==> config.mk <==
export PLATFORM = ihp-sg13g2
export DESIGN_NAME = mips_multicycle_ctrl
export DESIGN_NICKNAME = d
export VERILOG_FILES = /design/src/rtl/mips_multicycle_ctrl.sv
export SDC_FILE = /design/constraint.sdc
export NUM_CORES = 1
export LEC_CHECK = 0
export BUFFER_PORTS_ARGS = -buffer_cell sg13g2_buf_2
export CAP_MARGIN = 15
export CORE_AREA = 17 17 80 83
export DETAILED_ROUTE_END_ITERATION = 8
export DIE_AREA = 0 0 97 100
export PLACE_DENSITY_LB_ADDON = 0.12
export SETUP_SLACK_MARGIN = 0.3
export SKIP_CTS_REPAIR_TIMING = 1
export SYNTH_ARGS = -nofsm -noshare
export SYNTH_HDL_FRONTEND = slang
export SYNTH_SLANG_ARGS = --single-unit
==> constraint.sdc <==
create_clock -name clk -period 1.16 [get_ports clk]
set_clock_uncertainty 0.1 [all_clocks]
set_input_delay 0.058 -clock clk [delete_from_list [all_inputs] [get_ports clk]]
set_output_delay 0.058 -clock clk [all_outputs]
set_load 0.02 [all_outputs]
==> src/rtl/mips_multicycle_ctrl.sv <==
// Multicycle MIPS control FSM: FETCH/DECODE/MEM/EXEC/WB sequencing and
// datapath control decode. Optional memory wait: MULTICYCLE_MEMWAIT_EN.
//
// Ports:
//   clk, rst            : clock, synchronous active-high reset
//   Op, Funct           : opcode and R-type function field from the IR
//   Zero                : ALU zero flag (used in BRANCH)
//   MemReady            : memory handshake (only with MULTICYCLE_MEMWAIT_EN)
//   PCEn .. IllegalOp   : 1-bit datapath controls
//   ALUSrcB, PCSrc      : 2-bit mux selects
//   ALUControl          : 4-bit ALU operation
module mips_multicycle_ctrl (
   input  logic       clk,
   input  logic       rst,
   input  logic [5:0] Op,
   input  logic [5:0] Funct,
   input  logic       Zero,
   input  logic       MemReady,
   output logic       PCEn,
   output logic       IorD,
   output logic       MemRead,
   output logic       MemWrite,
   output logic       IRWrite,
   output logic       RegDst,
   output logic       MemtoReg,
   output logic       RegWrite,
   output logic       ALUSrcA,
   output logic       ExtOp,
   output logic       ShamtSrc,
   output logic       IllegalOp,
   output logic [1:0] ALUSrcB,
   output logic [1:0] PCSrc,
   output logic [3:0] ALUControl
);

   localparam logic [5:0] OP_R     = 6'b000000;
   localparam logic [5:0] OP_J     = 6'b000010;
   localparam logic [5:0] OP_BEQ   = 6'b000100;
   localparam logic [5:0] OP_BNE   = 6'b000101;
   localparam logic [5:0] OP_ADDI  = 6'b001000;
   localparam logic [5:0] OP_ADDIU = 6'b001001;
   localparam logic [5:0] OP_ANDI  = 6'b001100;
   localparam logic [5:0] OP_ORI   = 6'b001101;
   localparam logic [5:0] OP_XORI  = 6'b001110;
   localparam logic [5:0] OP_LUI   = 6'b001111;
   localparam logic [5:0] OP_LW    = 6'b100011;
   localparam logic [5:0] OP_SW    = 6'b101011;

   localparam logic [3:0] ALU_ADD = 4'b0000;
   localparam logic [3:0] ALU_SUB = 4'b0001;
   localparam logic [3:0] ALU_AND = 4'b0010;
   localparam logic [3:0] ALU_OR  = 4'b0011;
   localparam logic [3:0] ALU_XOR = 4'b0100;
   localparam logic [3:0] ALU_SLL = 4'b0101;
   localparam logic [3:0] ALU_LUI = 4'b0110;
   localparam logic [3:0] ALU_SRL = 4'b0111;
   localparam logic [3:0] ALU_SRA = 4'b1101;

   typedef enum logic [3:0] {
      FETCH, DECODE, MEMADR, MEMRD, MEMWB, MEMWR,
      EXEC_R, EXEC_I, ALUWB, BRANCH, JUMP
   } state_t;

   state_t state;
   state_t state_nxt;
   logic   is_rtype;
   logic   mem_ok;
   logic   r_legal;
   logic   r_shv;
   logic [3:0] r_alu;

`ifdef MULTICYCLE_MEMWAIT_EN
   assign mem_ok = MemReady;
`else
   logic unused_mem_ready;
   assign unused_mem_ready = MemReady;
   assign mem_ok = 1'b1;
`endif

   // R-type function decode
   always_comb begin
      r_legal = 1'b1;
      r_shv   = 1'b0;
      r_alu   = ALU_ADD;
      case (Funct)
         6'b100000, 6'b100001: r_alu = ALU_ADD;
         6'b100010, 6'b100011: r_alu = ALU_SUB;
         6'b100100:            r_alu = ALU_AND;
         6'b100101:            r_alu = ALU_OR;
         6'b100110:            r_alu = ALU_XOR;
         6'b000000:            r_alu = ALU_SLL;
         6'b000010:            r_alu = ALU_SRL;
         6'b000011:            r_alu = ALU_SRA;
         6'b000100: begin r_alu = ALU_SLL; r_shv = 1'b1; end
         6'b000110: begin r_alu = ALU_SRL; r_shv = 1'b1; end
         6'b000111: begin r_alu = ALU_SRA; r_shv = 1'b1; end
         default:              r_legal = 1'b0;
      endcase
   end

   always_comb begin
      state_nxt = state;
      case (state)
         FETCH:  if (mem_ok) state_nxt = DECODE;
         DECODE: begin
            case (Op)
               OP_LW, OP_SW:  state_nxt = MEMADR;
               OP_R:          state_nxt = EXEC_R;
               OP_ADDI, OP_ADDIU, OP_ANDI,
               OP_ORI, OP_XORI, OP_LUI:
                              state_nxt = EXEC_I;
               OP_BEQ, OP_BNE: state_nxt = BRANCH;
               OP_J:          state_nxt = JUMP;
               default:       state_nxt = FETCH;
            endcase
         end
         MEMADR: state_nxt = (Op == OP_SW) ? MEMWR : MEMRD;
         MEMRD:  if (mem_ok) state_nxt = MEMWB;
         MEMWR:  if (mem_ok) state_nxt = FETCH;
         EXEC_R: state_nxt = r_legal ? ALUWB : FETCH;
         EXEC_I: state_nxt = ALUWB;
         default: state_nxt = FETCH;
      endcase
   end

   always_ff @(posedge clk) begin
      if (rst) begin
         state    <= FETCH;
         is_rtype <= 1'b0;
      end else begin
         state <= state_nxt;
         if (state == DECODE)
            is_rtype <= (Op == OP_R);
      end
   end

   // Outputs are decoded from the state register rather than registered,
   // since BRANCH must see the live Zero flag from this cycle's subtract.
   always_comb begin
      PCEn       = 1'b0;
      IorD       = 1'b0;
      MemRead    = 1'b0;
      MemWrite   = 1'b0;
      IRWrite    = 1'b0;
      RegDst     = 1'b0;
      MemtoReg   = 1'b0;
      RegWrite   = 1'b0;
      ALUSrcA    = 1'b0;
      ExtOp      = 1'b0;
      ShamtSrc   = 1'b0;
      IllegalOp  = 1'b0;
      ALUSrcB    = 2'b00;
      PCSrc      = 2'b00;
      ALUControl = ALU_ADD;
      case (state)
         FETCH: begin
            MemRead = 1'b1;
            ALUSrcB = 2'b01;
            IRWrite = mem_ok;
            PCEn    = mem_ok;
         end
         DECODE: begin
            ALUSrcB   = 2'b11;
            ExtOp     = 1'b1;
            IllegalOp = (state_nxt == FETCH);
         end
         MEMADR: begin
            ALUSrcA = 1'b1;
            ALUSrcB = 2'b10;
            ExtOp   = 1'b1;
         end
         MEMRD: begin
            MemRead = 1'b1;
            IorD    = 1'b1;
         end
         MEMWB: begin
            RegWrite = 1'b1;
            MemtoReg = 1'b1;
         end
         MEMWR: begin
            MemWrite = 1'b1;
            IorD     = 1'b1;
         end
         EXEC_R: begin
            ALUSrcA    = 1'b1;
            ALUControl = r_alu;
            ShamtSrc   = r_shv;
            IllegalOp  = ~r_legal;
         end
         EXEC_I: begin
            ALUSrcA = 1'b1;
            ALUSrcB = 2'b10;
            ExtOp   = (Op == OP_ADDI) || (Op == OP_ADDIU);
            case (Op)
               OP_ANDI: ALUControl = ALU_AND;
               OP_ORI:  ALUControl = ALU_OR;
               OP_XORI: ALUControl = ALU_XOR;
               OP_LUI:  ALUControl = ALU_LUI;
               default: ALUControl = ALU_ADD;
            endcase
         end
         ALUWB: begin
            RegWrite = 1'b1;
            RegDst   = is_rtype;
         end
         BRANCH: begin
            ALUSrcA    = 1'b1;
            ALUControl = ALU_SUB;
            PCSrc      = 2'b01;
            PCEn       = ((Op == OP_BEQ) & Zero) | ((Op == OP_BNE) & ~Zero);
         end
         JUMP: begin
            PCSrc = 2'b10;
            PCEn  = 1'b1;
         end
         default: ;
      endcase
      // Reset suppresses every write strobe regardless of state.
      if (rst) begin
         PCEn      = 1'b0;
         MemRead   = 1'b0;
         MemWrite  = 1'b0;
         IRWrite   = 1'b0;
         RegWrite  = 1'b0;
         IllegalOp = 1'b0;
      end
   end

endmodule
* Word level (Yosys, flattened, before mapping)
Index checks and enable logic that the tools add are counted.
** Word-level totals
- Logic and storage cells :: 90
- Output and inout port bits :: 20
- Flip-flop bits (word level) :: 5
** Operators by class
- Bitwise operators :: 5
- Eq/ne operators :: 33
- Muxes and demuxes :: 29
- Reduce and logical (&&, ||, !) cells :: 21
** Operators with widths (count)
- 6-bit equality test, second input constant :: 9
- 6-bit by 4-bit equality test with 1-bit output, second input constant :: 6
- 6-bit by 3-bit equality test with 1-bit output, second input constant :: 5
- 4-bit one-hot mux with 7 select lines :: 1
- 4-bit one-hot mux with 6 select lines :: 1
- 2-bit OR reduction :: 12
- 4-bit one-hot mux with 5 select lines :: 1
- 6-bit by 2-bit equality test with 1-bit output, second input constant :: 3
- 1-bit 2-to-1 mux :: 17
- 4-bit by 3-bit equality test with 1-bit output, second input constant :: 4
- 13-bit OR reduction :: 1
- 4-bit equality test, second input constant :: 3
- 6-bit zero test :: 2
- 3-bit one-hot mux with 4 select lines :: 1
- 4-bit one-hot mux with 3 select lines :: 1
- 4-bit by 2-bit equality test with 1-bit output, second input constant :: 2
- 4-bit zero test :: 2
- 1-bit one-hot mux with 2 select lines :: 3
- 2-bit one-hot mux with 3 select lines :: 1
- 6-bit OR reduction :: 1
- 4-bit by 1-bit equality test with 1-bit output, second input constant :: 1
- 4-bit 2-to-1 mux :: 1
- 2-bit one-hot mux with 2 select lines :: 1
- 4-bit OR reduction :: 1
- other kinds (6) :: 8

* Depth between registers and ports, before layout
Gate-level depths: netlist of the first run.
- Depth in word-level cells :: 8
- Depth in mapped cells :: 6

* Least setup slack after synthesis of the first run
No wires, ideal clock.
- Kind :: register -> output
- Start point :: register state[1]
- End point :: output port PCEn
- Data required time :: 1.002 ns
- Cell stages (with the launch flop) :: 5
- Slack :: 0.168 ns
- Data arrival time :: 0.834 ns
- Buffers on the path :: 0
- Cells stage by stage :: dfrbpq_1 > nand2b_2 > or2_1 > or4_1 > a21oi_1
** Between the ends
- Longest elaborated chain between the ends :: 4
- Elaborated cells between the ends (all ways) :: 6
** Ends and longest elaborated chain
- start: declaration :: RTL line 64 : state_t state;
- start signal: assignment :: RTL line 131 : state <= state_nxt;
- 4-bit equality test / 4-bit zero test (equally long branches) :: RTL line 155 : case (state)
- 2-bit OR reduction (no line)
- 1-bit one-hot mux with 2 select lines * :: RTL line 155
- 1-bit 2-to-1 mux * :: RTL line 219 : if (rst) begin
- end: declaration :: RTL line 19 : output logic PCEn,
Mark *: on every way between the ends. The rest lies on a longest branch, timed or not.

* Worst setup path in the final report of the first run
- Start point :: register state[0]
- End point :: output port ALUControl[2]
** Between the ends
- Longest elaborated chain between the ends :: 2
- Elaborated cells between the ends (all ways) :: 4
** Ends and longest elaborated chain
- 4-bit equality test / 4-bit by 3-bit equality test with 1-bit output (equally long branches) :: RTL line 155
- 4-bit one-hot mux with 3 select lines * :: RTL line 155
- end: declaration :: RTL line 33 : output logic [3:0] ALUControl
Marked as above.

==> run_results.csv, run 1 <==
group,metric,value,unit
timing,worst_slack,-0.0253,ns
power_and_ir_drop,power.density,246,mW/mm^2
power_and_ir_drop,p_int,379,uW
timing,worst_hold_slack,-0.0150,ns
die,n_tap_cell,0,
placement,dp_slack,0.0496,ns
routing,route.metal3.wl,1720,um
clock_network,clock_sinks,5,
die,die_area,0.00970,mm^2
die,core,0.00377,mm^2
placement,portBuffers,34,
final_layout,fin_nets,206,
routing,wl_metal2,2140,um
timing,drv_slew,0,
synthesis,yosysTopAreaCellShare,17.1,%
worst_setup_path,r2r_end,"state[1]",
clock_network,cts_tree,"done",
timing,final.period_utilization,102,%
die,core.rowCount,16,
routing,wl_metal4,43,um
clock_network,clockRootBuffer,"buf_2",
worst_setup_path,r2r-start,"state[0]",
synthesis,synth_seq_cells,5,
run_status,status,"finished with violations",
synthesis,syn_area,0.00144,mm^2
power_and_ir_drop,p_clk_share,18.3,%
global_route,track_usage,5.42,%
die,dieHeight,100,um
final_layout,fillCellCount,239,
placement,gp_congestion,0.561,
clock_network,cts.clk_slew.worst_paths,0.04,ns
power_and_ir_drop,vdd_ir_drop_max,2.30,mV
worst_setup_path,startpoint_type,"register",
synthesis,synth-main-ff-cell,"dfrbpq_1",
worst_hold_path,hold_start,"rst",
final_layout,layout-drive-gt1-share,40.2,%
worst_setup_path,reg2reg_slack,0.18,ns
timing,drv_fanout,0,
worst_hold_path,hold_depth,2,
final_layout,syn2layout_area_growth,48.8,%
global_route,antenna_found_initial,0,
global_route,grt_pass1_wl,5850,um
placement,dpl.cell_count,167,
run_status,violations,"hold timing, setup timing",
synthesis,synth.area.top_cells,"dfrbpq_1 (17%), buf_8 (8.2%), o21ai_1 (8.2%)",
clock_network,clockBufferDepth,2,
worst_setup_path,path_class,"reg2out",
timing,rsz0062_at_grt,"yes",
timing,min_period,1.19,ns
synthesis,ys_top_cells_by_count,"o21ai_1 (13), nor3_1 (12), nor2_1 (11)",
die,die_w,97,um
synthesis,yosysWarnings,1,
final_layout,final_cell_count_no_fill,189,
power_and_ir_drop,switchingPower,147,uW
worst_setup_path,worstSetupEndpointType,"primary output",
timing,hold_violations,2,
clock_network,h-tree-depth,1,
clock_network,cts_made_buffers,3,
routing,detail-route-antenna-nets,0,
routing,wl_per_cell,20.6,um
flow_run,max-cap-violations,0,
global_route,grt_max_degree,9,
synthesis,syn_avg_cell_area,11.6,um^2
routing,drt_iter0_markers,57,
synthesis,synth_cells,124,
timing,fmax,844,MHz
clock_network,clk_latency,0.14,ns
worst_setup_path,cp_max_fo,7,
worst_setup_path,crit_required,1.00,ns
worst_setup_path,worstPathArrival,1.03,ns
final_layout,diodes,0,
power_and_ir_drop,p_sw_share,27.9,%
routing,vias,1019,
routing,first_pass_iters,4,
timing,setup-violations-final,3,
power_and_ir_drop,power,525,uW
power_and_ir_drop,p_seq_share,47.0,%
routing,drc_errors,0,
routing,drt-vias-per-instance,5.39,
routing,routed.top_layer,"Metal4",
routing,routed_wl,3900,um
timing,worstMarginPinSlew,0.196,ns
worst_setup_path,ff2ff_path_depth,6,
synthesis,synth.largest_area_cell,"dfrbpq_1",
synthesis,synth_cell_types,28,
synthesis,ys_seq_area_share,17.1,%
global_route,gr-total-overflow,0,
power_and_ir_drop,pwr-share-comb,34.6,%
placement,dp.final_hpwl,3010,um
synthesis,yosysMostFrequentCell,"o21ai_1",
worst_hold_path,hp-class,"in2reg",
timing,maxSlewHeadroom,92.2,%
worst_hold_path,min_to,"state[3]",
final_layout,final_cell_area,0.00214,mm^2
global_route,grt_pass1_vias,979,
power_and_ir_drop,leakage,0.114,uW
die,ios,36,
placement,place_area,0.00175,mm^2
die,initial_core_util,38.0,%
worst max-delay path, stage by stage (launching register included):
cell and delay, ns:
dfrbpq_2 0.21, nand2b_2 0.15, buf_8 0.11, inv_8 0.03
nand3_1 0.07, buf_4 0.11, o21ai_1 0.09, buf_2 0.12
final cells by class:
| class | instances | area, um^2 | share of cell area [%] |
|---|---|---|---|
| Clock buffer | 3 | 27.2 | 1.27 |
| Clock inverter | 1 | 5.44 | 0.255 |
| Inverter | 7 | 56.2 | 2.63 |
| Multi-Input combinational cell | 103 | 1100 | 51.6 |
| Sequential cell | 5 | 252 | 11.8 |
| Tie cell | 5 | 36.3 | 1.70 |
| Timing Repair Buffer | 65 | 657 | 30.8 |
sequential cells by signal, indices dropped and copies added, names as in the netlist:
register / count
is_rtype: 1
state: 4
power groups by stage:
stage          registers (uW)  clock network, uW  logic [uW]
2_1_floorplan             245                  0         107
3_3_place_gp              248                  0         151
3_5_place_dp              248                  0         154
4_1_cts                   246               98.6         154
5_1_grt                   248                107         199
6_report                  247               96.3         182
worst max path at each step:
stage                               end  slack [ns]  depth (start not counted)  startpoint
after CTS                 ALUControl[2]       -0.11                          5    state[0]
after global placement    ALUControl[2]        0.07                          5    state[0]
after global routing          IllegalOp       -0.09                          6    state[1]
after floorplan           ALUControl[3]        0.21                          4    state[2]
final                     ALUControl[2]       -0.03                          7    state[0]
after detailed placement  ALUControl[2]        0.05                          5    state[0]
layer usage:
| layer | global-route usage, % | up-vias |
|---|---|---|
| Metal4 | 0 | 0 |
| Metal5 | 0 | - |
| Metal2 | 13.7 | 455 |
| Metal1 | - | 552 |
| Metal3 | 8.66 | 12 |
metrics by stage:
| step | utilization, % | setup TNS (ns) |
|---|---|---|
| after floorplan | - | 0 |
| after global placement | 46.3 | 0 |
| after detailed placement | 46.3 | 0 |
| after CTS | 47.2 | -0.706 |
| after global routing | 56.6 | -0.579 |
| final | 56.6 | -0.0442 |
cells in the final DEF (no fill, tap or decap):
| cell type | instances |
|---|---|
| nor4_2 | 5 |
| inv_4 | 1 |
| dlygate4sd3_1 | 1 |
| nor3_2 | 6 |
| or4_1 | 1 |
| nand2_2 | 1 |
| a22oi_1 | 3 |
| buf_8 | 6 |
| nor2_1 | 11 |
| buf_1 | 21 |
| dfrbpq_2 | 4 |
| dfrbpq_1 | 1 |
| nand2_1 | 7 |
| or3_1 | 1 |
| nor3_1 | 6 |
| a21oi_1 | 8 |
| a21oi_2 | 2 |
| and2_1 | 3 |
| and3_1 | 2 |
| nor2b_1 | 3 |
| inv_8 | 1 |
| nand2b_2 | 5 |
| a21o_1 | 1 |
| nand3b_1 | 1 |
| tiehi | 5 |
| nor2_2 | 3 |
| inv_1 | 6 |
| nand3_1 | 8 |
| or2_1 | 3 |
| o21ai_1 | 13 |
| buf_4 | 2 |
| xnor2_1 | 2 |
| nand2b_1 | 6 |
| buf_2 | 38 |
| nor2b_2 | 2 |
kinds of logic (layout without fill, tap and decap cells):
kind of cell / Yosys count / in the layout / synth area share, %
buffers and inverters: 15 / 76 / 12.9
xor gates and xnor gates: 2 / 2 / 2.02
and+or+nand+nor: 74 / 74 / 49.8
other: 1 / 5 / 0.506
AOI/OAI and AO/OA: 27 / 27 / 17.7
DFF: 5 / 5 / 17.1
(Power assumes the default switching activity.)
==> run 2: changes to the inputs <==
--- a/config.mk
+++ b/config.mk
@@ -11,7 +11,7 @@
 export DETAILED_ROUTE_END_ITERATION = 8
 export DIE_AREA = 0 0 97 100
 export PLACE_DENSITY_LB_ADDON = 0.12
-export SETUP_SLACK_MARGIN = 0.3
+export SETUP_SLACK_MARGIN = 0.05
 export SKIP_CTS_REPAIR_TIMING = 1
 export SYNTH_ARGS = -nofsm -noshare
 export SYNTH_HDL_FRONTEND = slang
==> constraint.sdc (replaced) <==
create_clock -name clk -period 1.16 [get_ports clk]
set_clock_uncertainty 0.1 [all_clocks]
set_input_delay 0.116 -clock clk [delete_from_list [all_inputs] [get_ports clk]]
set_output_delay 0.116 -clock clk [all_outputs]
set_load 0.02 [all_outputs]
==> run_results.csv, run 2 (same netlist as run 1, synthesis figures left out) <==
group,metric,value,unit
run_status,status,"finished with violations",
run_status,violations,"setup timing",
timing,drv_fanout,0,
global_route,antenna_found_initial,0,
timing,hold_violations,0,
timing,worst_hold_slack,0.0512,ns
routing,drc_errors,0,
final_layout,diodes,0,
timing,rsz0062_at_grt,"yes",
die,die_w,97,um
final_layout,top_register,"state",
routing,vias,1026,
final_layout,layout-drive-gt1-share,38.0,%
placement,portBuffers,34,
routing,detail-route-antenna-nets,0,
worst_setup_path,startpoint_type,"register",
global_route,grt_pass1_vias,979,
worst_setup_path,reg2reg_slack,0.13,ns
power_and_ir_drop,power,511,uW
die,core.rowCount,16,
global_route,grt_pass1_wl,5680,um
worst_setup_path,crit_required,0.94,ns
final_layout,largestRegisters,"state (4), is_rtype (1)",
clock_network,cts_tree,"done",
worst_setup_path,worstPathArrival,1.01,ns
timing,maxSlewHeadroom,93.6,%
die,ios,36,
clock_network,cts.clk_slew.worst_paths,0.04,ns
worst_setup_path,path_class,"reg2out",
placement,dpl.cell_count,175,
worst_setup_path,path_cells,"buf_1, nand2b_2, or2_1, or4_1, a21oi_2, buf_2",
routing,routed_wl,3850,um
global_route,grt_max_degree,8,
final_layout,fin_nets,204,
final_layout,final_common_cell,"buf_2",
timing,setup-violations-final,8,
flow_run,max-cap-violations,0,
timing,fmax,816,MHz
final_layout,final_cell_count_no_fill,187,
timing,worstMarginPinSlew,0.159,ns
worst_setup_path,worstSetupEndpointType,"primary output",
timing,min_period,1.23,ns
timing,final.period_utilization,106,%
timing,worst_slack,-0.0653,ns
worst_setup_path,critPathSlowestCell,"or4_1",
clock_network,cts_made_buffers,3,
final_layout,syn2layout_area_growth,39.6,%
die,dieHeight,100,um
global_route,gr-total-overflow,0,
timing,drv_slew,0,
die,core,0.00377,mm^2
clock_network,clockRootBuffer,"buf_2",
worst_hold_path,hp-class,"in2reg",
power_and_ir_drop,vdd_ir_drop_max,4.21,mV
final_layout,fillCellCount,257,
power_and_ir_drop,power.density,255,mW/mm^2
placement,dp.final_hpwl,3100,um
die,n_tap_cell,0,
final_layout,largest_register_ff_count,4,
routing,drt-vias-per-instance,5.49,
final_layout,mostFrequentLayoutCells,"buf_2 (42), buf_1 (20), o21ai_1 (13), nor2_1 (11)",
clock_network,clk_latency,0.14,ns
worst_setup_path,cp_max_fo,5,
placement,gp_congestion,0.483,
clock_network,clock_sinks,5,
die,die_area,0.00970,mm^2
die,initial_core_util,38.0,%
clock_network,h-tree-depth,1,
routing,first_pass_iters,4,
power_and_ir_drop,leakage,0.116,uW
routing,drt_iter0_markers,72,
global_route,track_usage,5.25,%
clock_network,clockBufferDepth,2,
routing,wl_per_cell,20.6,um
worst_setup_path,max_stage_delay,0.23,ns
## run 2: per-layer routing
| metal | up-vias | global-route usage (%) | wire length [um] |
|---|---|---|---|
| Metal5 | - | 0 | 0 |
| Metal4 | 0 | 0 | 40 |
| Metal3 | 16 | 8.32 | 1690 |
| Metal2 | 461 | 13.4 | 2110 |
| Metal1 | 549 | - | - |
## run 2: layout make-up
type / count / area [um^2] / area share, %
clock buffer: 3 / 27.2 / 1.36
inverter: 7 / 45.4 / 2.26
clock inverter: 1 / 5.44 / 0.272
tie: 5 / 36.3 / 1.81
sequential: 5 / 252 / 12.6
multi-input combinational: 103 / 1060 / 53.0
timing repair buffer: 63 / 575 / 28.7
## run 2: per-stage QoR
step	utilization (%)	setup slack [ns]	setup TNS, ns	instance area [um^2]
after floorplan	-	0.110	0	1460
after global placement	47.5	0.0335	0	1790
after detailed placement	47.5	0.0347	0	1790
after CTS	48.4	-0.134	-0.950	1830
after global routing	53.1	-0.145	-1.03	2000
final	53.1	-0.0653	-0.325	2000
## run 2: path summary, 6_finish.rpt
check,from,end,depth (start not counted)
setup reg to reg,state[3],state[3],5
setup / recovery,state[3],PCEn,6
hold / removal,rst,state[1],2
hold reg to reg,is_rtype,is_rtype,2
## run 2: power breakdown
| part | switching (uW) | internal, uW | total [uW] |
|---|---|---|---|
| logic | 97.0 | 73.6 | 171 |
| clock network | 42.3 | 53.2 | 95.6 |
| registers | 4.03 | 241 | 245 |
## run 2: worst max-delay path, delay by kind of cell (launching register included)
family	cells	cell delay, ns
compound gates	1	0.07
buf+inv	2	0.19
flops	1	0.21
simple gates	3	0.41
==> run 3: changes to the inputs <==
--- a/config.mk
+++ b/config.mk
@@ -11,7 +11,7 @@
 export DETAILED_ROUTE_END_ITERATION = 8
 export DIE_AREA = 0 0 97 100
 export PLACE_DENSITY_LB_ADDON = 0.12
-export SETUP_SLACK_MARGIN = 0.05
+export SETUP_SLACK_MARGIN = 0.1
 export SKIP_CTS_REPAIR_TIMING = 1
 export SYNTH_ARGS = -nofsm -noshare
 export SYNTH_HDL_FRONTEND = slang
==> constraint.sdc (replaced) <==
create_clock -name clk -period 1.4 [get_ports clk]
set_clock_uncertainty 0.1 [all_clocks]
set_input_delay 0.14 -clock clk [delete_from_list [all_inputs] [get_ports clk]]
set_output_delay 0.14 -clock clk [all_outputs]
set_load 0.02 [all_outputs]
==> run_results.csv, run 3 (same netlist as run 1, synthesis figures left out) <==
group,metric,value,unit
run_status,status,"finished clean",
final_layout,layout-drive-gt1-share,35.3,%
worst_setup_path,cp_max_fo,5,
clock_network,cts_made_buffers,3,
clock_network,cts_tree,"done",
worst_setup_path,worstSetupEndpointType,"primary output",
timing,drv_slew,0,
timing,final.period_utilization,92.2,%
worst_setup_path,crit_required,1.16,ns
power_and_ir_drop,p_seq_share,47.7,%
final_layout,register_area,252,um^2
power_and_ir_drop,p_clk_share,19.4,%
routing,detail-route-antenna-nets,0,
placement,place_area,0.00170,mm^2
placement,dp.final_hpwl,2930,um
power_and_ir_drop,leakage,0.118,uW
die,die_area,0.00970,mm^2
clock_network,clk_latency,0.15,ns
routing,first_pass_iters,4,
placement,dp_slack,0.170,ns
final_layout,largest_register_ff_count,4,
clock_network,cts.clk_slew.worst_paths,0.03,ns
final_layout,final_common_cell,"buf_2",
timing,worst_slack,0.109,ns
timing,drv_fanout,0,
power_and_ir_drop,power,426,uW
clock_network,h-tree-depth,1,
final_layout,syn2layout_area_growth,35.8,%
final_layout,fillCellCount,264,
routing,wl_per_cell,20.6,um
die,initial_core_util,38.0,%
final_layout,multi_input_area,0.00104,mm^2
timing,min_period,1.29,ns
die,dieHeight,100,um
routing,wl_metal2,1980,um
flow_run,max-cap-violations,0,
routing,routed_wl,3790,um
final_layout,largestRegisters,"state (4), is_rtype (1)",
final_layout,fin_nets,201,
worst_hold_path,hp-class,"in2reg",
worst_setup_path,path_class,"reg2out",
timing,worstMarginPinSlew,0.156,ns
timing,fmax,774,MHz
worst_setup_path,startpoint_type,"register",
power_and_ir_drop,power.density,219,mW/mm^2
routing,wl_metal4,78,um
global_route,track_usage,5.14,%
routing,drt_iter0_markers,50,
clock_network,clockBufferDepth,2,
die,core.rowCount,16,
die,die_w,97,um
clock_network,clock_sinks,5,
global_route,grt_pass1_vias,971,
placement,gp_congestion,0.485,
power_and_ir_drop,p_int,306,uW
timing,hold_violations,0,
timing,finalSetupTns,0,ns
die,n_tap_cell,0,
global_route,antenna_found_initial,0,
power_and_ir_drop,p_sw_share,28.3,%
global_route,grt_max_degree,9,
worst_setup_path,worstPathArrival,1.05,ns
clock_network,clockRootBuffer,"buf_2",
power_and_ir_drop,pwr-share-comb,32.9,%
power_and_ir_drop,vdd_ir_drop_max,2.19,mV
timing,rsz0062_at_grt,"yes",
routing,drt-vias-per-instance,5.53,
final_layout,diodes,0,
final_layout,final_cell_area,0.00195,mm^2
final_layout,top_register,"state",
placement,portBuffers,34,
die,core,0.00377,mm^2
routing,route.metal3.wl,1720,um
power_and_ir_drop,switchingPower,120,uW
global_route,gr-total-overflow,0,
timing,setup-violations-final,0,
final_layout,mostFrequentLayoutCells,"buf_2 (41), buf_1 (19), o21ai_1 (13), nor2_1 (10), nor3_1 (10)",
routing,vias,1018,
die,ios,36,
timing,maxSlewHeadroom,93.8,%
routing,drc_errors,0,
global_route,grt_pass1_wl,5450,um
run 3: cell count changes in the layout (fill, tap and decap cells not counted), sizes merged:
cell and change:
buf -3
run 3: path summary, 6_finish.rpt:
kind | from | end | slack (ns) | cells after the start
worst max-delay path | state[0] | ALUControl[0] | 0.11 | 6
worst min-delay path | rst | is_rtype | 0.04 | 2
worst max register to register | state[0] | state[3] | 0.37 | 5
worst min register to register | is_rtype | is_rtype | 0.25 | 2
run 3: worst max-delay path, stage by stage (launching register included):
cell	delay (ns)
dfrbpq_2	0.21
nand2b_2	0.17
inv_4	0.05
nand3_1	0.14
buf_2	0.13
o21ai_1	0.09
buf_2	0.12
run 3: cell type report:
type / count / share of cell area (%)
multi-input combinational: 103 / 53.4
sequential: 5 / 12.9
inverter: 7 / 2.23
tie: 5 / 1.86
clock inverter: 1 / 0.279
timing repair buffer: 60 / 27.9
clock buffer: 3 / 1.40
run 3: power groups by stage:
stage | registers (uW) | clock network [uW] | logic [uW]
floorplan | 202 | 0 | 87.1
global placement | 203 | 0 | 124
detailed placement | 204 | 0 | 126
CTS | 201 | 85.7 | 126
global route | 203 | 97.6 | 154
finish | 203 | 82.7 | 140
run 3: through the flow:
stage          hold WS [ns]  std cells  util (%)
5_1_grt              0.0297        184      51.6
4_1_cts              0.0323        167      45.8
2_1_floorplan         0.186        128         -
6_report             0.0379        184      51.6
3_3_place_gp          0.177        163      45.0
3_5_place_dp          0.188        163      45.0
run 3: routing by layer:
| metal | GRT usage (%) | share of wire (%) | vias to the layer above |
|---|---|---|---|
| Metal1 | - | - | 542 |
| Metal2 | 12.5 | 52 | 458 |
| Metal3 | 8.62 | 46 | 18 |
| Metal5 | 0 | 0 | - |
| Metal4 | 0 | 2.1 | 0 |
